This run uses the ASAP7 PDK with modified .lib files. The gates' delay, capacitance and power values were changed, so the results differ from those of the original ASAP7. The other PDK files (.lef, .gds, wire RC) are unchanged.

## src/rtl/uart_pkg.sv

```systemverilog
// Shared types and constants for the 8N1 UART: FSM state encoding and the
// oversampling/frame constants used by both serial engines.
package uart_pkg;
  typedef enum logic [1:0] {IDLE, START, DATA, STOP} uart_state_e;

  localparam int OVERSAMPLE = 16;
  localparam int DBIT       = 8;
endpackage

```

## src/rtl/uart_core_if.sv

```systemverilog
// Processor-side byte interface plus the serial pins and baud divisor of uart_core.
interface uart_core_if #(parameter int DBIT = 8);
  logic            rd_uart;
  logic            wr_uart;
  logic            rx;
  logic [DBIT-1:0] w_data;
  logic [10:0]     dvsr;
  logic            tx_full;
  logic            rx_empty;
  logic            tx;
  logic [DBIT-1:0] r_data;

  modport master (
    output rd_uart, wr_uart, rx, w_data, dvsr,
    input  tx_full, rx_empty, tx, r_data
  );

  modport slave (
    input  rd_uart, wr_uart, rx, w_data, dvsr,
    output tx_full, rx_empty, tx, r_data
  );
endinterface

```

## src/rtl/baud_gen.sv

```systemverilog
// Free-running divider producing a 1-cycle oversampling tick every dvsr+1 clocks.
module baud_gen (
  input  logic        clk,
  input  logic        reset,
  input  logic [10:0] i_dvsr,
  output logic        o_tick
);
  logic [10:0] r_cnt;
  logic [10:0] r_dvsr;

  // Divisor is captured only at wrap so a change never truncates a period.
  always_ff @(posedge clk) begin
    if (reset) begin
      r_cnt  <= '0;
      r_dvsr <= i_dvsr;
    end else if (r_cnt == r_dvsr) begin
      r_cnt  <= '0;
      r_dvsr <= i_dvsr;
    end else begin
      r_cnt <= r_cnt + 11'd1;
    end
  end

  assign o_tick = (r_cnt == r_dvsr);
endmodule

```

## src/rtl/fifo.sv

```systemverilog
// Circular-buffer FIFO with registered full/empty flags and fall-through read data.
module fifo #(
  parameter int DW = 8,
  parameter int AW = 2
) (
  input  logic          clk,
  input  logic          reset,
  input  logic          i_rd,
  input  logic          i_wr,
  input  logic [DW-1:0] i_wdata,
  output logic          o_empty,
  output logic          o_full,
  output logic [DW-1:0] o_rdata
);
  logic [DW-1:0] r_mem [2**AW];
  logic [AW-1:0] r_wptr, r_rptr;
  logic          r_full, r_empty;
  logic [AW-1:0] w_wptr_nx, w_rptr_nx, w_wsucc, w_rsucc;
  logic          w_full_nx, w_empty_nx, w_we;

  assign w_wsucc = r_wptr + AW'(1);
  assign w_rsucc = r_rptr + AW'(1);

  always_comb begin
    w_wptr_nx  = r_wptr;
    w_rptr_nx  = r_rptr;
    w_full_nx  = r_full;
    w_empty_nx = r_empty;
    w_we       = 1'b0;
    unique case ({i_wr, i_rd})
      2'b01: begin
        if (!r_empty) begin
          w_rptr_nx  = w_rsucc;
          w_full_nx  = 1'b0;
          w_empty_nx = (w_rsucc == r_wptr);
        end
      end
      2'b10: begin
        if (!r_full) begin
          w_we       = 1'b1;
          w_wptr_nx  = w_wsucc;
          w_empty_nx = 1'b0;
          w_full_nx  = (w_wsucc == r_rptr);
        end
      end
      2'b11: begin
        // When full the pop frees the head slot that the push then reuses.
        w_we      = 1'b1;
        w_wptr_nx = w_wsucc;
        if (r_empty) begin
          w_empty_nx = 1'b0;
          w_full_nx  = (w_wsucc == r_rptr);
        end else begin
          w_rptr_nx = w_rsucc;
        end
      end
      default: ;
    endcase
  end

  always_ff @(posedge clk) begin
    if (reset) begin
      r_wptr  <= '0;
      r_rptr  <= '0;
      r_full  <= 1'b0;
      r_empty <= 1'b1;
    end else begin
      r_wptr  <= w_wptr_nx;
      r_rptr  <= w_rptr_nx;
      r_full  <= w_full_nx;
      r_empty <= w_empty_nx;
    end
  end

  always_ff @(posedge clk) begin
    if (w_we) r_mem[r_wptr] <= i_wdata;
  end

  assign o_rdata = r_mem[r_rptr];
  assign o_full  = r_full;
  assign o_empty = r_empty;
endmodule

```

## src/rtl/uart_rx.sv

```systemverilog
// 8N1 receiver: synchronises rx, centres on the start bit, samples mid-bit.
module uart_rx import uart_pkg::*; #(
  parameter int DBIT    = uart_pkg::DBIT,
  parameter int SB_TICK = 16
) (
  input  logic            clk,
  input  logic            reset,
  input  logic            i_rx,
  input  logic            i_s_tick,
  output logic            o_rx_done_tick,
  output logic [DBIT-1:0] o_dout
);
  localparam logic [5:0] MID_LAST  = 6'(OVERSAMPLE / 2 - 1);
  localparam logic [5:0] BIT_LAST  = 6'(OVERSAMPLE - 1);
  localparam logic [5:0] STOP_LAST = 6'(SB_TICK - 1);
  localparam logic [3:0] NB_LAST   = 4'(DBIT - 1);

  logic            r_sync1, r_sync2;
  uart_state_e     r_state, w_state_nx;
  logic [5:0]      r_s, w_s_nx;
  logic [3:0]      r_n, w_n_nx;
  logic [DBIT-1:0] r_b, w_b_nx;

  always_ff @(posedge clk) begin
    if (reset) begin
      r_sync1 <= 1'b1;
      r_sync2 <= 1'b1;
      r_state <= IDLE;
      r_s     <= '0;
      r_n     <= '0;
      r_b     <= '0;
    end else begin
      r_sync1 <= i_rx;
      r_sync2 <= r_sync1;
      r_state <= w_state_nx;
      r_s     <= w_s_nx;
      r_n     <= w_n_nx;
      r_b     <= w_b_nx;
    end
  end

  always_comb begin
    w_state_nx     = r_state;
    w_s_nx         = r_s;
    w_n_nx         = r_n;
    w_b_nx         = r_b;
    o_rx_done_tick = 1'b0;
    unique case (r_state)
      IDLE: begin
        if (!r_sync2) begin
          w_state_nx = START;
          w_s_nx     = '0;
        end
      end
      START: begin
        if (i_s_tick) begin
          if (r_s == MID_LAST) begin
            w_state_nx = DATA;
            w_s_nx     = '0;
            w_n_nx     = '0;
          end else begin
            w_s_nx = r_s + 6'd1;
          end
        end
      end
      DATA: begin
        if (i_s_tick) begin
          if (r_s == BIT_LAST) begin
            w_s_nx = '0;
            w_b_nx = {r_sync2, r_b[DBIT-1:1]};
            if (r_n == NB_LAST) w_state_nx = STOP;
            else                w_n_nx     = r_n + 4'd1;
          end else begin
            w_s_nx = r_s + 6'd1;
          end
        end
      end
      STOP: begin
        if (i_s_tick) begin
          if (r_s == STOP_LAST) begin
            w_state_nx     = IDLE;
            o_rx_done_tick = 1'b1;
          end else begin
            w_s_nx = r_s + 6'd1;
          end
        end
      end
    endcase
  end

  assign o_dout = r_b;
endmodule

```

## src/rtl/uart_tx.sv

```systemverilog
// 8N1 transmitter: serialises the FIFO head LSB first, 16 ticks per bit.
module uart_tx import uart_pkg::*; #(
  parameter int DBIT    = uart_pkg::DBIT,
  parameter int SB_TICK = 16
) (
  input  logic            clk,
  input  logic            reset,
  input  logic            i_tx_start,
  input  logic            i_s_tick,
  input  logic [DBIT-1:0] i_din,
  output logic            o_tx_done_tick,
  output logic            o_tx
);
  localparam logic [5:0] BIT_LAST  = 6'(OVERSAMPLE - 1);
  localparam logic [5:0] STOP_LAST = 6'(SB_TICK - 1);
  localparam logic [3:0] NB_LAST   = 4'(DBIT - 1);

  uart_state_e     r_state, w_state_nx;
  logic [5:0]      r_s, w_s_nx;
  logic [3:0]      r_n, w_n_nx;
  logic [DBIT-1:0] r_b, w_b_nx;
  logic            r_tx, w_tx_nx;

  always_ff @(posedge clk) begin
    if (reset) begin
      r_state <= IDLE;
      r_s     <= '0;
      r_n     <= '0;
      r_b     <= '0;
      r_tx    <= 1'b1;
    end else begin
      r_state <= w_state_nx;
      r_s     <= w_s_nx;
      r_n     <= w_n_nx;
      r_b     <= w_b_nx;
      r_tx    <= w_tx_nx;
    end
  end

  always_comb begin
    w_state_nx     = r_state;
    w_s_nx         = r_s;
    w_n_nx         = r_n;
    w_b_nx         = r_b;
    w_tx_nx        = r_tx;
    o_tx_done_tick = 1'b0;
    unique case (r_state)
      IDLE: begin
        w_tx_nx = 1'b1;
        if (i_tx_start) begin
          w_state_nx = START;
          w_s_nx     = '0;
          w_b_nx     = i_din;
        end
      end
      START: begin
        w_tx_nx = 1'b0;
        if (i_s_tick) begin
          if (r_s == BIT_LAST) begin
            w_state_nx = DATA;
            w_s_nx     = '0;
            w_n_nx     = '0;
          end else begin
            w_s_nx = r_s + 6'd1;
          end
        end
      end
      DATA: begin
        w_tx_nx = r_b[0];
        if (i_s_tick) begin
          if (r_s == BIT_LAST) begin
            w_s_nx = '0;
            w_b_nx = {1'b0, r_b[DBIT-1:1]};
            if (r_n == NB_LAST) w_state_nx = STOP;
            else                w_n_nx     = r_n + 4'd1;
          end else begin
            w_s_nx = r_s + 6'd1;
          end
        end
      end
      STOP: begin
        w_tx_nx = 1'b1;
        if (i_s_tick) begin
          if (r_s == STOP_LAST) begin
            w_state_nx     = IDLE;
            o_tx_done_tick = 1'b1;
          end else begin
            w_s_nx = r_s + 6'd1;
          end
        end
      end
    endcase
  end

  assign o_tx = r_tx;
endmodule

```

## src/rtl/uart_core.sv

```systemverilog
// Full-duplex 8N1 UART: baud generator, TX/RX engines and a 4-entry FIFO per direction.
module uart_core import uart_pkg::*; #(
  parameter int DBIT    = uart_pkg::DBIT,
  parameter int SB_TICK = 16,
  parameter int FIFO_AW = 2
) (
  input  logic        clk,
  input  logic        reset,
  uart_core_if.slave  bus
);
  logic            w_tick;
  logic            w_tx_done, w_tx_empty;
  logic [DBIT-1:0] w_tx_head;
  logic            w_rx_done, w_rx_full;
  logic [DBIT-1:0] w_rx_byte;

  baud_gen u_baud (
    .clk    (clk),
    .reset  (reset),
    .i_dvsr (bus.dvsr),
    .o_tick (w_tick)
  );

  fifo #(.DW(DBIT), .AW(FIFO_AW)) u_tx_fifo (
    .clk     (clk),
    .reset   (reset),
    .i_rd    (w_tx_done),
    .i_wr    (bus.wr_uart),
    .i_wdata (bus.w_data),
    .o_empty (w_tx_empty),
    .o_full  (bus.tx_full),
    .o_rdata (w_tx_head)
  );

  uart_tx #(.DBIT(DBIT), .SB_TICK(SB_TICK)) u_tx (
    .clk            (clk),
    .reset          (reset),
    .i_tx_start     (~w_tx_empty),
    .i_s_tick       (w_tick),
    .i_din          (w_tx_head),
    .o_tx_done_tick (w_tx_done),
    .o_tx           (bus.tx)
  );

  uart_rx #(.DBIT(DBIT), .SB_TICK(SB_TICK)) u_rx (
    .clk            (clk),
    .reset          (reset),
    .i_rx           (bus.rx),
    .i_s_tick       (w_tick),
    .o_rx_done_tick (w_rx_done),
    .o_dout         (w_rx_byte)
  );

  fifo #(.DW(DBIT), .AW(FIFO_AW)) u_rx_fifo (
    .clk     (clk),
    .reset   (reset),
    .i_rd    (bus.rd_uart),
    .i_wr    (w_rx_done & ~w_rx_full),
    .i_wdata (w_rx_byte),
    .o_empty (bus.rx_empty),
    .o_full  (w_rx_full),
    .o_rdata (bus.r_data)
  );
endmodule

```

## src/flat_wrapper.sv

```systemverilog
// flat-port wrapper written by rule: the top's interface ports become plain ports
module uart_core_flat import uart_pkg::*;
#(
  parameter int DBIT    = uart_pkg::DBIT,
  parameter int SB_TICK = 16,
  parameter int FIFO_AW = 2
)
  (clk, reset, bus_rd_uart, bus_wr_uart, bus_rx, bus_w_data, bus_dvsr, bus_tx_full, bus_rx_empty, bus_tx, bus_r_data);
  uart_core_if #(.DBIT(DBIT)) bus_i ();
  input  logic clk;
  input  logic reset;
  input wire logic [$bits(bus_i.rd_uart)-1:0] bus_rd_uart;
  input wire logic [$bits(bus_i.wr_uart)-1:0] bus_wr_uart;
  input wire logic [$bits(bus_i.rx)-1:0] bus_rx;
  input wire logic [$bits(bus_i.w_data)-1:0] bus_w_data;
  input wire logic [$bits(bus_i.dvsr)-1:0] bus_dvsr;
  output wire logic [$bits(bus_i.tx_full)-1:0] bus_tx_full;
  output wire logic [$bits(bus_i.rx_empty)-1:0] bus_rx_empty;
  output wire logic [$bits(bus_i.tx)-1:0] bus_tx;
  output wire logic [$bits(bus_i.r_data)-1:0] bus_r_data;
  assign bus_i.rd_uart = bus_rd_uart;
  assign bus_i.wr_uart = bus_wr_uart;
  assign bus_i.rx = bus_rx;
  assign bus_i.w_data = bus_w_data;
  assign bus_i.dvsr = bus_dvsr;
  assign bus_tx_full = bus_i.tx_full;
  assign bus_rx_empty = bus_i.rx_empty;
  assign bus_tx = bus_i.tx;
  assign bus_r_data = bus_i.r_data;
  uart_core #(.DBIT(DBIT), .SB_TICK(SB_TICK), .FIFO_AW(FIFO_AW)) u_core (.clk(clk), .reset(reset), .bus(bus_i));
endmodule
```

## config.mk

```make
export PLATFORM = asap7
export DESIGN_NAME = uart_core_flat
export DESIGN_NICKNAME = d
export VERILOG_FILES = /design/src/rtl/uart_pkg.sv /design/src/rtl/uart_core_if.sv /design/src/rtl/baud_gen.sv /design/src/rtl/fifo.sv /design/src/rtl/uart_rx.sv /design/src/rtl/uart_tx.sv /design/src/rtl/uart_core.sv /design/src/flat_wrapper.sv
export SDC_FILE = /design/constraint.sdc
export NUM_CORES = 1
export LEC_CHECK = 0
export BC_NLDM_LIB_FILES = /design/modified/asap7sc7p5t_AO_RVT_FF_nldm_211120.lib /design/modified/asap7sc7p5t_INVBUF_RVT_FF_nldm_220122.lib /design/modified/asap7sc7p5t_OA_RVT_FF_nldm_211120.lib /design/modified/asap7sc7p5t_SIMPLE_RVT_FF_nldm_211120.lib /design/modified/asap7sc7p5t_SEQ_RVT_FF_nldm_220123.lib
export BUFFER_PORTS_ARGS = -buffer_cell BUFx2_ASAP7_75t_R
export CAP_MARGIN = 40
export CORE_AREA = 0.8 0.8 16.6 16.8
export CORNER = BC
export CTS_CLUSTER_SIZE = 28
export DETAILED_ROUTE_END_ITERATION = 10
export DIE_AREA = 0 0 17.4 17.6
export SYNTH_ARGS = -nofsm -noshare
export SYNTH_HDL_FRONTEND = slang
export SYNTH_HIERARCHICAL = 1
export SYNTH_MINIMUM_KEEP_SIZE = 0
export SYNTH_SLANG_ARGS = --single-unit
```

## constraint.sdc

```tcl
# times in ps, capacitances in fF
create_clock -name clk -period 956 [get_ports clk]
set_input_delay 47.8 -clock clk [delete_from_list [all_inputs] [get_ports clk]]
set_output_delay 47.8 -clock clk [all_outputs]
set_load 0.5 [all_outputs]
```

## asap7_excerpts/config.mk

```make
# Some lines of asap7/config.mk
# The design's config.mk overrides what is set with ?=.
export DONT_USE_CELLS          = *x1p*_ASAP7* *xp*_ASAP7*
export DONT_USE_CELLS          += SDF* ICG*
export IO_PLACER_H             ?= M4
export IO_PLACER_V             ?= M5
export MIN_ROUTING_LAYER       ?= M2
export MIN_CLK_ROUTING_LAYER   ?= M4
export MAX_ROUTING_LAYER       ?= M7
```

## asap7_excerpts/tech.lef

```lef
# Some lines of asap7/lef/asap7_tech_1x_201209.lef
LAYER M2
  TYPE ROUTING ;
  DIRECTION HORIZONTAL ;
  WIDTH 0.018 ;
  PITCH 0.045 0.036 ;
END M2
LAYER M3
  TYPE ROUTING ;
  DIRECTION VERTICAL ;
  PITCH 0.036 ;
  WIDTH 0.018 ;
END M3
LAYER M4
  TYPE ROUTING ;
  DIRECTION HORIZONTAL ;
  PITCH 0.048 ;
  WIDTH 0.024 ;
END M4
LAYER M5
  TYPE ROUTING ;
  DIRECTION VERTICAL ;
  PITCH 0.048 ;
  WIDTH 0.024 ;
END M5
LAYER M6
  TYPE ROUTING ;
  DIRECTION HORIZONTAL ;
  PITCH 0.064 ;
  WIDTH 0.032 ;
END M6
LAYER M7
  TYPE ROUTING ;
  DIRECTION VERTICAL ;
  PITCH 0.064 ;
  WIDTH 0.032 ;
  TYPE ROUTING ;
  DIRECTION VERTICAL ;
END M7
# Some lines of asap7/lef/asap7sc7p5t_28_R_1x_220121a.lef
SITE asap7sc7p5t
  CLASS CORE ;
  SIZE 0.054 BY 0.270 ;
END asap7sc7p5t
```

## asap7_excerpts/setRC.tcl

```tcl
# Some lines of asap7/setRC.tcl
# Resistance in kohm and capacitance in fF, per um of wire. Final timing uses extracted values instead.
set_layer_rc -layer M2 -resistance 4.62311E-02 -capacitance 1.84542E-01
set_layer_rc -layer M3 -resistance 3.63251E-02 -capacitance 1.53955E-01
set_layer_rc -layer M4 -resistance 2.03083E-02 -capacitance 1.89434E-01
set_layer_rc -layer M5 -resistance 1.93005E-02 -capacitance 1.71593E-01
set_layer_rc -layer M6 -resistance 1.18619E-02 -capacitance 1.76146E-01
set_layer_rc -layer M7 -resistance 1.25311E-02 -capacitance 1.47030E-01
set_wire_rc -signal -resistance 3.23151E-02 -capacitance 1.73323E-01
set_wire_rc -clock -resistance 5.13971E-02 -capacitance 1.44549E-01
```

## asap7_excerpts/modified/cells.lib

```liberty
/* modified .lib: these are not the original PDK's values */
/* Excerpt of the modified library that the flow read. It holds, for a selection of cell families,
   the type with the most total area after synthesis of the first run. Some cells of the worst setup
   path after synthesis of the first run are included. Delay tables are given for some arcs of that
   path, cut to the rows and columns near its slews and loads. Of an arc's conditions, only those
   that set its delay on the path are kept. Further tables are examples, with their first few index
   points only. Units and nominal conditions, the same in each file, are given once. Everything else
   is left out. */
/* /design/modified/asap7sc7p5t_AO_RVT_FF_nldm_211120.lib (modified) */
library (asap7sc7p5t_AO_RVT_FF_nldm_211120) {
  delay_model : table_lookup;
  capacitive_load_unit (1,ff);
  leakage_power_unit : "1pW";
  time_unit : "1ps";
  voltage_unit : "1V";
  nom_voltage : 0.77;
  lu_table_template (delay_template_7x7_x1) {
    variable_1 : input_net_transition;
    variable_2 : total_output_net_capacitance;
  }
  power_lut_template (power_template_7x7_x1) {
    variable_1 : input_transition_time;
    variable_2 : total_output_net_capacitance;
  }
  cell (AO21x1_ASAP7_75t_R) {
    area : 0.08748;
    leakage_power () {
      value : 72.1733;
    }
    pin (Y) {
      direction : output;
      function : "(A1 * A2) + (B)";
      timing () {
        related_pin : "A1";
        timing_sense : positive_unate;
        timing_type : combinational;
        cell_rise (delay_template_7x7_x1) {
          index_1 ("5, 10");
          index_2 ("0.72, 1.44, 2.88");
          values ( \
            "12.4286, 14.7214, 18.8281", \
            "13.3135, 15.6101, 19.7114" \
          );
        }
      }
      internal_power () {
        related_pin : "B";
        when : "(!A1 * !A2)";
        rise_power (power_template_7x7_x1) {
          index_1 ("5, 10, 20");
          index_2 ("0.72, 1.44, 2.88");
          values ( \
            "0.103387, 0.108251, 0.112469", \
            "0.0984231, 0.102425, 0.106791", \
            "0.0955164, 0.0991443, 0.103755" \
          );
        }
      }
    }
    pin (A1) {
      direction : input;
      capacitance : 0.570407;
    }
    pin (A2) {
      direction : input;
      capacitance : 0.583439;
    }
    pin (B) {
      direction : input;
      capacitance : 0.583706;
    }
  }
}
/* /design/modified/asap7sc7p5t_INVBUF_RVT_FF_nldm_220122.lib (modified) */
library (asap7sc7p5t_INVBUF_RVT_FF_nldm_211120) {
  lu_table_template (delay_template_7x7_x1) {
    variable_1 : input_net_transition;
    variable_2 : total_output_net_capacitance;
  }
  cell (BUFx2_ASAP7_75t_R) {
    area : 0.0729;
    leakage_power () {
      value : 101.765;
    }
    pin (Y) {
      direction : output;
      function : "A";
      timing () {
        related_pin : "A";
        timing_sense : positive_unate;
        timing_type : combinational;
        cell_rise (delay_template_7x7_x1) {
          index_1 ("5, 10, 20, 40, 80");
          index_2 ("2.88, 5.76, 11.52");
          values ( \
            "11.9652, 15.2051, 21.3355", \
            "13.1787, 16.4205, 22.5498", \
            "15.3262, 18.5598, 24.6882", \
            "18.3154, 21.5597, 27.7465", \
            "22.2002, 25.5203, 31.6614" \
          );
        }
      }
    }
    pin (A) {
      direction : input;
      capacitance : 0.421241;
    }
  }
  cell (INVx1_ASAP7_75t_R) {
    area : 0.04374;
    leakage_power () {
      value : 26.4191;
    }
    pin (Y) {
      direction : output;
      function : "!A";
      timing () {
        related_pin : "A";
        timing_sense : negative_unate;
        timing_type : combinational;
        cell_rise (delay_template_7x7_x1) {
          index_1 ("5, 10");
          index_2 ("2.88, 5.76, 11.52");
          values ( \
            "8.64149, 14.6141, 26.5527", \
            "9.94468, 15.9484, 27.8629" \
          );
        }
      }
    }
    pin (A) {
      direction : input;
      capacitance : 0.485438;
    }
  }
}
/* /design/modified/asap7sc7p5t_OA_RVT_FF_nldm_211120.lib (modified) */
library (asap7sc7p5t_OA_RVT_FF_nldm_211120) {
  lu_table_template (delay_template_7x7_x1) {
    variable_1 : input_net_transition;
    variable_2 : total_output_net_capacitance;
  }
  cell (OA211x2_ASAP7_75t_R) {
    area : 0.11664;
    leakage_power () {
      value : 83.5012;
    }
    pin (Y) {
      direction : output;
      function : "(A1 * B * C) + (A2 * B * C)";
    }
    pin (A1) {
      direction : input;
      capacitance : 0.373405;
    }
    pin (A2) {
      direction : input;
      capacitance : 0.393589;
    }
    pin (B) {
      direction : input;
      capacitance : 0.301542;
    }
    pin (C) {
      direction : input;
      capacitance : 0.30861;
    }
  }
  cell (OA21x2_ASAP7_75t_R) {
    area : 0.10206;
    pin (Y) {
      direction : output;
      function : "(A1 * B) + (A2 * B)";
      timing () {
        related_pin : "B";
        timing_sense : positive_unate;
        timing_type : combinational;
        when : "(A1 * !A2)";
        cell_rise (delay_template_7x7_x1) {
          index_1 ("5, 10");
          index_2 ("1.44, 2.88, 5.76");
          values ( \
            "12.4899, 14.4541, 17.8257", \
            "13.1968, 15.1598, 18.5316" \
          );
        }
      }
    }
    pin (A1) {
      direction : input;
      capacitance : 0.426666;
    }
    pin (A2) {
      direction : input;
      capacitance : 0.447458;
    }
    pin (B) {
      direction : input;
      capacitance : 0.439061;
    }
  }
}
/* /design/modified/asap7sc7p5t_SIMPLE_RVT_FF_nldm_211120.lib (modified) */
library (asap7sc7p5t_SIMPLE_RVT_FF_nldm_250407) {
  lu_table_template (delay_template_7x7) {
    variable_1 : input_net_transition;
    variable_2 : total_output_net_capacitance;
  }
  power_lut_template (power_template_7x7) {
    variable_1 : input_transition_time;
    variable_2 : total_output_net_capacitance;
  }
  cell (AND2x4_ASAP7_75t_R) {
    area : 0.1458;
    pin (Y) {
      direction : output;
      function : "(A * B)";
      timing () {
        related_pin : "A";
        timing_sense : positive_unate;
        timing_type : combinational;
        cell_rise (delay_template_7x7) {
          index_1 ("5, 10");
          index_2 ("2.88, 5.76");
          values ( \
            "12.6016, 14.8253", \
            "13.4691, 15.6932" \
          );
        }
      }
    }
    pin (A) {
      direction : input;
      capacitance : 0.77852;
    }
    pin (B) {
      direction : input;
      capacitance : 0.750237;
    }
  }
  cell (AND3x1_ASAP7_75t_R) {
    area : 0.08748;
    cell_leakage_power : 50.941;
    leakage_power () {
      value : 50.941;
    }
    pin (Y) {
      direction : output;
      function : "(A * B * C)";
    }
    pin (A) {
      direction : input;
      capacitance : 0.450792;
    }
    pin (B) {
      direction : input;
      capacitance : 0.422588;
    }
    pin (C) {
      direction : input;
      capacitance : 0.445338;
    }
  }
  cell (NAND2x1_ASAP7_75t_R) {
    area : 0.08748;
    cell_leakage_power : 81.0553;
    leakage_power () {
      value : 81.0553;
    }
    pin (Y) {
      direction : output;
      function : "(!A) + (!B)";
      timing () {
        related_pin : "B";
        timing_sense : negative_unate;
        timing_type : combinational;
        cell_fall (delay_template_7x7) {
          index_1 ("20, 40");
          index_2 ("0.72, 1.44, 2.88");
          values ( \
            "5.79538, 7.66818, 10.6443", \
            "6.94066, 9.45398, 13.3907" \
          );
        }
      }
    }
    pin (A) {
      direction : input;
      capacitance : 0.917133;
    }
    pin (B) {
      direction : input;
      capacitance : 0.918467;
    }
  }
  cell (NOR2x1_ASAP7_75t_R) {
    area : 0.08748;
    cell_leakage_power : 58.7173;
    leakage_power () {
      value : 58.7173;
    }
    pin (Y) {
      direction : output;
      function : "(!A * !B)";
      timing () {
        related_pin : "A";
        timing_sense : negative_unate;
        timing_type : combinational;
        cell_rise (delay_template_7x7) {
          index_1 ("5, 10");
          index_2 ("0.72, 1.44, 2.88");
          values ( \
            "8.71783, 11.145, 15.8923", \
            "10.2837, 12.7884, 17.5594" \
          );
        }
      }
      internal_power () {
        related_pin : "B";
        rise_power (power_template_7x7) {
          index_1 ("5, 10");
          index_2 ("0.72, 1.44, 2.88");
          values ( \
            "0.676021, 0.691644, 0.704209", \
            "0.658651, 0.671608, 0.688682" \
          );
        }
      }
    }
    pin (A) {
      direction : input;
      capacitance : 0.81708;
    }
    pin (B) {
      direction : input;
      capacitance : 0.828143;
    }
  }
  cell (OR3x1_ASAP7_75t_R) {
    area : 0.08748;
    pin (Y) {
      direction : output;
      function : "(A) + (B) + (C)";
      timing () {
        related_pin : "C";
        timing_sense : positive_unate;
        timing_type : combinational;
        cell_fall (delay_template_7x7) {
          index_1 ("5, 10");
          index_2 ("0.72, 1.44");
          values ( \
            "19.7481, 22.3152", \
            "20.6325, 23.1986" \
          );
        }
      }
    }
    pin (A) {
      direction : input;
      capacitance : 0.627547;
    }
    pin (B) {
      direction : input;
      capacitance : 0.58866;
    }
    pin (C) {
      direction : input;
      capacitance : 0.620417;
    }
  }
  cell (OR4x1_ASAP7_75t_R) {
    area : 0.10206;
    cell_leakage_power : 88.7771;
    leakage_power () {
      value : 88.7771;
    }
    pin (Y) {
      direction : output;
      function : "(A) + (B) + (C) + (D)";
    }
    pin (A) {
      direction : input;
      capacitance : 0.630653;
    }
    pin (B) {
      direction : input;
      capacitance : 0.589099;
    }
    pin (C) {
      direction : input;
      capacitance : 0.587841;
    }
    pin (D) {
      direction : input;
      capacitance : 0.605225;
    }
  }
  cell (XOR2x1_ASAP7_75t_R) {
    area : 0.17496;
    pin (Y) {
      direction : output;
      function : "(A * !B) + (!A * B)";
      timing () {
        related_pin : "A";
        timing_sense : positive_unate;
        timing_type : combinational;
        when : "!B";
        cell_fall (delay_template_7x7) {
          index_1 ("20, 40");
          index_2 ("0.72, 1.44, 2.88");
          values ( \
            "24.7399, 26.544, 29.5753", \
            "29.1451, 31.0299, 34.1807" \
          );
        }
      }
    }
    pin (A) {
      direction : input;
      capacitance : 1.4964;
    }
    pin (B) {
      direction : input;
      capacitance : 1.49329;
    }
  }
  cell (XOR2x2_ASAP7_75t_R) {
    area : 0.16038;
    cell_leakage_power : 189.264;
    leakage_power () {
      value : 189.264;
    }
    pin (Y) {
      direction : output;
      function : "(A * !B) + (!A * B)";
    }
    pin (A) {
      direction : input;
      capacitance : 0.876327;
    }
    pin (B) {
      direction : input;
      capacitance : 0.951931;
    }
  }
}
/* /design/modified/asap7sc7p5t_SEQ_RVT_FF_nldm_220123.lib (modified) */
library (asap7sc7p5t_SEQ_RVT_FF_nldm_220123) {
  lu_table_template (delay_template_7x7) {
    variable_1 : input_net_transition;
    variable_2 : total_output_net_capacitance;
  }
  power_lut_template (passive_power_template_7x1) {
    variable_1 : input_transition_time;
  }
  cell (DFFHQNx1_ASAP7_75t_R) {
    area : 0.2916;
    leakage_power () {
      value : 111.517;
    }
    pin (QN) {
      direction : output;
      function : "IQN";
      timing () {
        related_pin : "CLK";
        timing_sense : non_unate;
        timing_type : rising_edge;
        cell_fall (delay_template_7x7) {
          index_1 ("5, 10, 20");
          index_2 ("1.44, 2.88, 5.76");
          values ( \
            "38.6521, 44.8907, 54.4595", \
            "40.3025, 46.5426, 56.1103", \
            "43.2357, 49.4693, 59.0401" \
          );
        }
      }
    }
    pin (CLK) {
      direction : input;
      capacitance : 0.52723;
      internal_power () {
        when : "(!D * !QN)";
        fall_power (passive_power_template_7x1) {
          index_1 ("5, 10");
          values ( \
            "0.795632, 0.78921" \
          );
        }
      }
    }
    pin (D) {
      direction : input;
      capacitance : 0.627563;
    }
    ff (IQN,IQNN) {
      clocked_on : "CLK";
      next_state : "!D";
    }
  }
}
```

Results with the modified .lib:
# Use of the excerpt's cells after synthesis of the first run
[synth_cell_usage]
columns = ["lib_cell", "n", "area_um2"]
rows = [
  ["DFFHQNx1", 145, 42.282],
  ["AO21x1", 108, 9.448],
  ["NOR2x1", 75, 6.561],
  ["NAND2x1", 59, 5.161],
  ["OA211x2", 42, 4.899],
  ["INVx1", 95, 4.155],
  ["AND3x1", 37, 3.237],
  ["BUFx2", 43, 3.135],
  ["OR4x1", 25, 2.552],
  ["XOR2x2", 14, 2.245],
  ["OR3x1", 14, 1.225],
  ["OA21x2", 11, 1.123],
  ["XOR2x1", 4, 0.700],
  ["AND2x4", 2, 0.292],
  ["other types (32)", 181, 22.993],
  ["total", 855, 110.006],
]

# Cell delays on the worst setup path before layout of the first run
# OpenSTA, ideal clock, no wires.
[synth_path_start]
path_kind = "register to register"
launch_clock_arrival_ps = 0.0
[synth_arcs]
columns = ["lib_cell", "arc", "edges", "in_slew_ps", "load_cap_fF", "arc_delay_ps"]
rows = [
  ["DFFHQNx1", "CLK to QN", "rise to fall", 0.0, 4.14, 47.4],
  ["XOR2x1", "A to Y", "fall to fall", 33.1, 0.61, 27.3],
  ["OR4x1", "D to Y", "fall to fall", 15.0, 4.01, 37.7],
  ["BUFx4f", "A to Y", "fall to fall", 26.1, 6.72, 17.2],
  ["OR3x1", "C to Y", "fall to fall", 9.7, 0.49, 19.7],
  ["INVx1", "A to Y", "fall to rise", 7.4, 4.23, 12.1],
  ["AND5x1", "D to Y", "rise to rise", 21.2, 3.88, 35.5],
  ["BUFx2", "A to Y", "rise to rise", 27.0, 5.70, 19.5],
  ["AND3x1", "C to Y", "rise to rise", 15.9, 0.78, 16.7],
  ["AND2x4", "A to Y", "rise to rise", 8.6, 2.90, 13.2],
  ["OA21x2", "B to Y", "rise to rise", 7.4, 2.67, 14.5],
  ["AND3x1", "C to Y", "rise to rise", 9.8, 0.42, 14.9],
  ["BUFx2", "A to Y", "rise to rise", 7.1, 5.92, 15.9],
  ["BUFx2", "A to Y", "rise to rise", 16.2, 7.78, 19.9],
  ["NAND2x1", "B to Y", "rise to fall", 20.5, 0.95, 6.4],
  ["OAI21x1", "B to Y", "fall to rise", 8.2, 0.63, 4.0],
]
[synth_path_end]
arrival_time_ps = 322.1
required_ps = 939.4
slack_ps = 617.4

Results with the modified .lib:
==> results of run 1 <==
## synthesized netlist by cell type, drive strengths merged, types with 7 or more instances
master,count,area share
AND3,48,0.040
AOI211,10,0.016
XNOR2,9,0.014
AND4,9,0.0086
AO21,108,0.086
OA211,42,0.045
DFFHQN,145,0.38
OR3,16,0.013
OA21,11,0.010
OR4,30,0.028
INV,96,0.038
OR2,7,0.0056
AOI22,10,0.013
NOR2,76,0.061
AND2,28,0.023
OAI21,37,0.039
XOR2,18,0.027
BUF,68,0.061
NAND2,59,0.047
## sequential cells by signal (all words and copies together), names as in the netlist, named ones only
name / flops
u_core/u_tx_fifo/r_wptr: 2
u_core/u_rx/o_dout: 8
u_core/u_rx_fifo/r_rptr: 2
u_core/u_rx_fifo/o_full: 1
u_core/u_tx/r_s: 6
u_core/u_rx/r_n: 4
u_core/u_rx/r_s: 6
u_core/u_rx/r_sync2: 1
u_core/u_tx_fifo/o_full: 1
u_core/u_tx/o_tx: 1
u_core/u_rx_fifo/r_mem: 32
u_core/u_rx/r_sync1: 1
u_core/u_tx/r_b: 8
u_core/u_tx/r_n: 4
u_core/u_tx_fifo/r_mem: 32
u_core/u_tx_fifo/r_rptr: 2
u_core/u_rx_fifo/r_wptr: 2
u_core/u_baud/r_dvsr: 11
u_core/u_tx_fifo/o_empty: 1
u_core/u_tx/r_state: 2
u_core/u_rx/r_state: 2
u_core/u_baud/r_cnt: 11
u_core/u_rx_fifo/o_empty: 1
## per-layer routing
metal | GRT usage | vias to the layer above
M1 | - | 2844
M5 | 0.0182 | 0
M6 | 0 | 0
M3 | 0.134 | 205
M7 | 0 | -
M4 | 0.0185 | 33
M2 | 0.170 | 3574
## stage by stage
step	util	power, mW	instances
floorplan	-	0.413	855
global placement	0.435	0.413	939
detailed placement	0.435	0.413	939
CTS	0.462	0.669	971
global route	0.462	0.683	971
finish	0.462	0.665	971
## layout make-up
type,count,area [sq um],area share
sequential,145,42.3,0.364
clock inverter,14,3.40,0.0293
clock buffer,18,3.48,0.0300
multi-input combinational,546,56.8,0.489
timing repair buffer,34,2.48,0.0214
inverter,96,4.21,0.0363
tap,118,3.44,0.0296
## kinds of logic after synthesis
kind of cell | share of synthesized area
xor+xnor | 0.0403
flops | 0.384
simple gates | 0.241
buf+inv | 0.0994
compound gates | 0.235
## power breakdown
part / total (mW) / switching, mW / internal, mW
clock network: 0.259 / 0.104 / 0.155
logic: 0.0912 / 0.0393 / 0.0519
registers: 0.315 / 0.0172 / 0.298
## final timing paths
kind / from / endpoint
setup / recovery: u_core/u_baud/r_cnt[0] / u_core/u_rx_fifo/r_mem[3][3]
setup reg to reg: u_core/u_baud/r_cnt[0] / u_core/u_rx_fifo/r_mem[3][3]
hold reg to reg: u_core/u_rx/r_sync1 / u_core/u_rx/r_sync2
hold / removal: bus_w_data[1] / u_core/u_tx_fifo/r_mem[1][1]
## worst reg2reg max path, stage delays in order, from the launching register on
cell      delay (ps)
DFFHQNx1          56
XOR2x2            37
OR3x1             67
OR3x1             39
INVx1             14
AND5x1            53
AND3x1            22
AND2x4            14
OA21x2            15
AND3x1            46
NOR2x1            22
AO21x1            19
==> impl_metrics.env, run 1 <==
export IMPL_rsz0062_at_grt="false"
export IMPL_die_x_um=17.4
export IMPL_io_pins=35
export IMPL_path_max_fanout=23
export IMPL_clk_latency_ps=45
export IMPL_placementRows=59
export IMPL_htreeDepth=4
export IMPL_synthFlopType="DFFHQNx1"
export IMPL_dp_hpwl_mm=1.14
export IMPL_crit_family="simple AND/OR/NAND/NOR gates"
export IMPL_syn_area_sq_um=110
export IMPL_core_area_sq_um=251
export IMPL_diodes=0
export IMPL_critPathArrivalTime_ps=449
export IMPL_nets=864
export IMPL_clock_path_buffers=2
export IMPL_routed_wl_m3_um=800
export IMPL_wl_per_cell_um=1.73
export IMPL_dr_pass1_iters=4
export IMPL_place_congestion=0.511
export IMPL_report_final_slew_viol_count=0
export IMPL_layout_commonest_cell="DFFHQNx1"
export IMPL_max_stage_delay_ps=67
export IMPL_grt_remaining_overflow=0
export IMPL_numCtsBuffers=17
export IMPL_tns_ps=0
export IMPL_synth_cells=855
export IMPL_cts_sinks=145
export IMPL_fin_crit_sh=0.429
export IMPL_fillCellCount=1273
export IMPL_setup_viol=0
export IMPL_power_per_cell_area_nw_per_um2=5730
export IMPL_mostFrequentLayoutCells="DFFHQNx1, AO21x1, INVx1"
export IMPL_crit_path_top_delay_cell="OR3x1"
export IMPL_post_cts_setup_buffers=0
export IMPL_criticalPathCategory="flop to flop"
export IMPL_synth_seq_area_share=0.384
export IMPL_die_area_sq_um=306
export IMPL_fin_worst_skew_ps=4.32
export IMPL_timing_critical_path_buf_inv=1
export IMPL_drt_drc_violations_left=0
export IMPL_ys_types=46
export IMPL_outcome="completed"
export IMPL_grt_max_degree=47
export IMPL_yosys_warnings=38
export IMPL_vdd_drop_max_v=0.00198
export IMPL_root_buffer="BUFx4"
export IMPL_port_buffers=34
export IMPL_holdWs_ps=12.9
export IMPL_drtIter0Drc=175
export IMPL_hp_class="input port to flop"
export IMPL_cts_resized=0
export IMPL_cts_hold_buf=0
export IMPL_crit_path_start_kind="flop"
export IMPL_synth_seq_cells=145
export IMPL_syn2layout_area_growth_pct=5.53
export IMPL_r2r_cells=11
export IMPL_dpl_cell_area_sq_um=109
export IMPL_route_top_layer_used="M5"
export IMPL_power_leakage_nw=65.6
export IMPL_cap_violations=0
export IMPL_hold_viol=0
export IMPL_fmax_mhz=2440
export IMPL_wl_m2_um=771
export IMPL_cp_depth=11
export IMPL_async_reset_ff_frac=0
export IMPL_drive_gt1_frac=0.239
export IMPL_clk_pin_slew_ps=12
export IMPL_via_per_inst=6.85
export IMPL_grt_pass1_vias=6240
export IMPL_wl_m4_um=76
export IMPL_via_count=6656
export IMPL_grt_pass1_wl_mm=2.85
export IMPL_detail_route_antenna_nets=0
export IMPL_slew_headroom=0.454
export IMPL_crit_chain="XOR2x2 > OR3x1 > OR3x1 > INVx1 > AND5x1 > AND3x1 > AND2x4 > OA21x2 > AND3x1 > NOR2x1 > AO21x1"
export IMPL_start_util=0.438
export IMPL_period_needed_ps=410
export IMPL_worstSetupEndpointType="flop"
export IMPL_worstHoldPathCells=3
export IMPL_syn_avg_cell_area_sq_um=0.129
export IMPL_routed_wl_mm=1.68
export IMPL_final_area_sq_um=116
export IMPL_cp_data_required_time_ps=995
export IMPL_synth_nets=879
export IMPL_reg2reg_slack_ps=546
export IMPL_setup_slack_ps=546
export IMPL_cts_tree="built"
export IMPL_dieHeight_um=17.6
export IMPL_tightest_slew_ps=175
export IMPL_pre_cts_slack_ps=546
export IMPL_grt_use_total=0.0697
(Power assumes the default switching activity.)
==> run 2: changes to the inputs <==
- clock period: 956 -> 420 ps (I/O delays scaled with it)
Results with the modified .lib:
==> impl_metrics.env, run 2 (synthesis results as in run 1) <==
export IMPL_clk_latency_ps=44
export IMPL_syn2layout_area_growth_pct=8.01
export IMPL_io_pins=35
export IMPL_detail_route_antenna_nets=0
export IMPL_grt_remaining_overflow=0
export IMPL_dr_pass1_iters=4
export IMPL_vdd_drop_max_v=0.00429
export IMPL_grt_max_degree=47
export IMPL_report_final_slew_viol_count=0
export IMPL_routed_wl_mm=1.71
export IMPL_hp_class="input port to flop"
export IMPL_stdcell_count=1006
export IMPL_clock_path_buffers=2
export IMPL_register_area_sq_um=42.3
export IMPL_critPathArrivalTime_ps=377
export IMPL_routed_wl_m3_um=824
export IMPL_pre_cts_slack_ps=80.3
export IMPL_via_per_inst=6.77
export IMPL_numCtsBuffers=17
export IMPL_die_area_sq_um=306
export IMPL_grt_pass1_vias=6351
export IMPL_cts_tree="built"
export IMPL_wl_per_cell_um=1.70
export IMPL_htreeDepth=4
export IMPL_rsz0062_at_grt="false"
export IMPL_nets=899
export IMPL_setup_slack_ps=82.2
export IMPL_totalPowerFinal_mw=1.54
export IMPL_layout_commonest_cell="DFFHQNx1"
export IMPL_criticalPathCategory="flop to flop"
export IMPL_placementRows=59
export IMPL_worstHoldPathCells=5
export IMPL_cap_violations=0
export IMPL_drtIter0Drc=156
export IMPL_route_top_layer_used="M5"
export IMPL_wl_m4_um=83
export IMPL_tightest_slew_ps=184
export IMPL_holdPathEnd="u_core/u_baud/r_dvsr[10]"
export IMPL_grt_use_total=0.0706
export IMPL_die_x_um=17.4
export IMPL_place_congestion=0.510
export IMPL_setup_viol=0
export IMPL_slew_headroom=0.425
export IMPL_dpl_cell_area_sq_um=110
export IMPL_cts_hold_buf=30
export IMPL_fin_crit_sh=0.804
export IMPL_clk_pin_slew_ps=11
export IMPL_final_area_sq_um=119
export IMPL_worstSetupEndpointType="flop"
export IMPL_drive_gt1_frac=0.269
export IMPL_r2r_end="u_core/u_rx_fifo/r_mem[3][3]"
export IMPL_power_per_cell_area_nw_per_um2=12900
export IMPL_path_max_fanout=17
export IMPL_reg_top3="u_core/u_rx_fifo/r_mem x32, u_core/u_tx_fifo/r_mem x32"
export IMPL_power_leakage_nw=67.9
export IMPL_wl_m2_um=779
export IMPL_post_cts_setup_buffers=0
export IMPL_dp_cells=943
export IMPL_via_count=6808
export IMPL_dieHeight_um=17.6
export IMPL_fmax_mhz=2960
export IMPL_rr_startpoint="u_core/u_baud/r_cnt[1]"
export IMPL_fillCellCount=1260
export IMPL_period_needed_ps=338
export IMPL_fin_worst_skew_ps=3.63
export IMPL_grt_pass1_wl_mm=2.89
export IMPL_crit_path_start_kind="flop"
export IMPL_tns_ps=0
export IMPL_cts_resized=0
export IMPL_dp_hpwl_mm=1.16
export IMPL_outcome="completed"
export IMPL_holdWs_ps=3.00
export IMPL_cp_data_required_time_ps=459
export IMPL_core_area_sq_um=251
export IMPL_hp_start="bus_dvsr[10]"
export IMPL_final_util=0.473
export IMPL_diodes=0
export IMPL_drt_drc_violations_left=0
export IMPL_multi_input_area_sq_um=56.8
export IMPL_port_buffers=34
export IMPL_r2r_cells=12
export IMPL_start_util=0.438
export IMPL_reg2reg_slack_ps=82
export IMPL_root_buffer="BUFx4"
export IMPL_cts_sinks=145
export IMPL_mostFrequentLayoutCells="DFFHQNx1, AO21x1, INVx1"
export IMPL_hold_viol=0
run 2: cell types whose count changed in the layout (fill, tap and decap cells not counted):
cell,previous run,this run
BUFx2,34,65
BUFx3,0,4
BUFx12,0,1
BUFx5,1,0
CKINVDCx5p33,3,4
CKINVDCx8,3,2
INVx3,0,1
INVx5,1,0
INVx6,3,2
INVx8,2,3
run 2: area by class of cell:
type	instances	share of cell area
multi-input cells	546	0.478
flip-flops and latches	145	0.356
repair buffers	69	0.0428
inverters	96	0.0355
clock buffers	18	0.0303
well taps	118	0.0290
clock inverters	14	0.0286
run 2: how the worst max path moves through the flow:
stage / slack [ps] / end / startpoint / depth (start not counted)
final: 82 / u_core/u_rx_fifo/r_mem[3][3] / u_core/u_baud/r_cnt[1] / 12
after detailed placement: 80 / u_core/u_rx_fifo/r_mem[3][3] / u_core/u_baud/r_cnt[1] / 12
after global placement: 85 / u_core/u_rx_fifo/r_mem[3][1] / u_core/u_baud/r_cnt[1] / 12
after global routing: 70 / u_core/u_rx_fifo/r_mem[3][3] / u_core/u_baud/r_cnt[1] / 12
after floorplan: 81 / u_core/u_rx_fifo/r_mem[1][5] / u_core/u_baud/r_cnt[2] / 15
after CTS: 82 / u_core/u_rx_fifo/r_mem[3][3] / u_core/u_baud/r_cnt[1] / 12
run 2: critical path: stages (launching register included):
cell and delay [ps]:
DFFHQNx1 55, XOR2x1 29, OR4x2 33, OR3x1 19, INVx1 13, AND5x1 28, BUFx3 17, AND3x1 18
AND2x4 14, OA21x2 15, AND3x1 46, NOR2x1 19, AO21x1 19
run 2: routing by layer:
metal	up-vias	track usage
M1	2913	-
M2	3682	0.171
M3	187	0.139
M4	26	0.0198
M5	0	0.0154
M6	0	0
M7	-	0
run 2: power by group:
group / internal (mW) / switching (mW)
sequential: 0.677 / 0.0395
combinational: 0.129 / 0.0917
clock: 0.365 / 0.237
==> run 3: changes to the inputs <==
- PLACE_DENSITY: default -> 0.65
- clock period: 420 -> 297 ps (I/O delays scaled with it)
Results with the modified .lib:
==> impl_metrics.env, run 3 (synthesis results as in run 1) <==
export IMPL_holdWs_ps=2.53
export IMPL_cap_violations=0
export IMPL_crit_family="simple AND/OR/NAND/NOR gates"
export IMPL_cts_tree="built"
export IMPL_grt_pass1_vias=6757
export IMPL_cts_resized=0
export IMPL_root_buffer="BUFx4"
export IMPL_grt_use_total=0.0720
export IMPL_grt_remaining_overflow=0
export IMPL_wl_per_cell_um=1.63
export IMPL_criticalPathCategory="flop to flop"
export IMPL_totalPowerFinal_mw=2.15
export IMPL_diodes=0
export IMPL_drtIter0Drc=183
export IMPL_crit_path_start_kind="flop"
export IMPL_fin_worst_skew_ps=4.19
export IMPL_fillCellCount=1270
export IMPL_routed_wl_mm=1.71
export IMPL_syn2layout_area_growth_pct=10.5
export IMPL_via_per_inst=6.78
export IMPL_cts_sinks=145
export IMPL_numCtsBuffers=17
export IMPL_drive_gt1_frac=0.313
export IMPL_vdd_drop_max_v=0.00494
export IMPL_report_final_slew_viol_count=0
export IMPL_port_buffers=34
export IMPL_place_congestion=0.546
export IMPL_die_x_um=17.4
export IMPL_fmax_mhz=3570
export IMPL_die_area_sq_um=306
export IMPL_tightest_slew_ps=69.4
export IMPL_slew_headroom=0.783
export IMPL_dieHeight_um=17.6
export IMPL_max_stage_delay_ps=49
export IMPL_crit_chain="XOR2x2 > OR4x2 > OR3x1 > INVx2 > AND5x2 > AND3x1 > AND2x4 > OA21x2 > AND3x1 > BUFx3 > NOR2x1 > AO21x1"
export IMPL_placementRows=59
export IMPL_worst_path_most_repeated_cell="AND3x1"
export IMPL_via_count=7130
export IMPL_dpl_cell_area_sq_um=112
export IMPL_multi_input_area_sq_um=57.3
export IMPL_grt_max_degree=33
export IMPL_dp_hpwl_mm=1.15
export IMPL_critPathArrivalTime_ps=319
export IMPL_fin_crit_sh=0.944
export IMPL_register_area_sq_um=42.3
export IMPL_mostFrequentLayoutCells="DFFHQNx1, AO21x1, INVx1"
export IMPL_cp_data_required_time_ps=335
export IMPL_htreeDepth=4
export IMPL_drt_drc_violations_left=0
export IMPL_detail_route_antenna_nets=0
export IMPL_dr_pass1_iters=4
export IMPL_crit_path_top_delay_cell="DFFHQNx1"
export IMPL_setup_viol=0
export IMPL_nets=946
export IMPL_final_area_sq_um=122
export IMPL_outcome="completed"
export IMPL_core_area_sq_um=251
export IMPL_grt_pass1_wl_mm=2.96
export IMPL_power_leakage_nw=72.6
export IMPL_clock_path_buffers=2
export IMPL_layout_commonest_cell="DFFHQNx1"
export IMPL_timing_critical_path_buf_inv=2
export IMPL_worstSetupEndpointType="flop"
export IMPL_rsz0062_at_grt="false"
export IMPL_start_util=0.438
export IMPL_power_per_cell_area_nw_per_um2=17700
export IMPL_period_needed_ps=280
export IMPL_clk_latency_ps=44
export IMPL_hp_class="input port to flop"
export IMPL_clk_pin_slew_ps=10
export IMPL_path_max_fanout=16
export IMPL_io_pins=35
export IMPL_hold_viol=0
export IMPL_reg_top3="u_core/u_rx_fifo/r_mem x32, u_core/u_tx_fifo/r_mem x32"
run 3: path summary, 6_finish.rpt:
kind                                  endpoint                    from  depth (start not counted)  slack, ps
setup / recovery  u_core/u_rx_fifo/r_mem[2][2]  u_core/u_baud/r_cnt[6]                         12         17
hold / removal    u_core/u_tx_fifo/r_mem[2][4]           bus_w_data[4]                          4          3
setup reg to reg  u_core/u_rx_fifo/r_mem[2][2]  u_core/u_baud/r_cnt[6]                         12         17
hold reg to reg            u_core/u_rx/r_sync2     u_core/u_rx/r_sync1                          1         29
run 3: final cells by class:
cell class                      count  share of cell area
Tap cell                          118              0.0283
Inverter                           96              0.0348
Clock buffer                       18              0.0296
Timing Repair Buffer              116              0.0723
Clock inverter                     12              0.0159
Sequential cell                   145               0.348
Multi-Input combinational cell    546               0.471
run 3: power breakdown:
| part | switching, mW | total [mW] | internal (mW) | leakage (nW) |
|---|---|---|---|---|
| Clock | 0.304 | 0.808 | 0.503 | 4.93 |
| Combinational | 0.135 | 0.329 | 0.194 | 51.5 |
| Sequential | 0.0532 | 1.01 | 0.959 | 16.2 |
| Total | 0.492 | 2.15 | 1.66 | 72.6 |
run 3: timing repair:
item	CTS	global route
hold endpoints to repair	51	13
hold buffers	54	5
setup buffers	0	0
run 3: per-stage QoR:
step	utilization	TNS, ps	instances	setup slack [ps]
2_1_floorplan	-	-233	855	-11.1
3_3_place_gp	0.445	0	962	17.5
3_5_place_dp	0.445	0	962	14.8
4_1_cts	0.483	0	1046	15.7
5_1_grt	0.484	0	1051	6.85
6_report	0.484	0	1051	16.6
run 3: worst min-delay path: cells and delay by family:
family	cells	cell delay, ps
compound gates	1	15
buf+inv	3	29
run 3: metal layers:
layer	track usage	share of wire	routed length (um)	vias to the layer above
M6	0	0	0	0
M3	0.145	0.49	846	220
M2	0.170	0.45	763	3872
M4	0.0196	0.046	78	31
M1	-	-	-	3007
M5	0.0159	0.014	24	0
M7	0	0	0	-
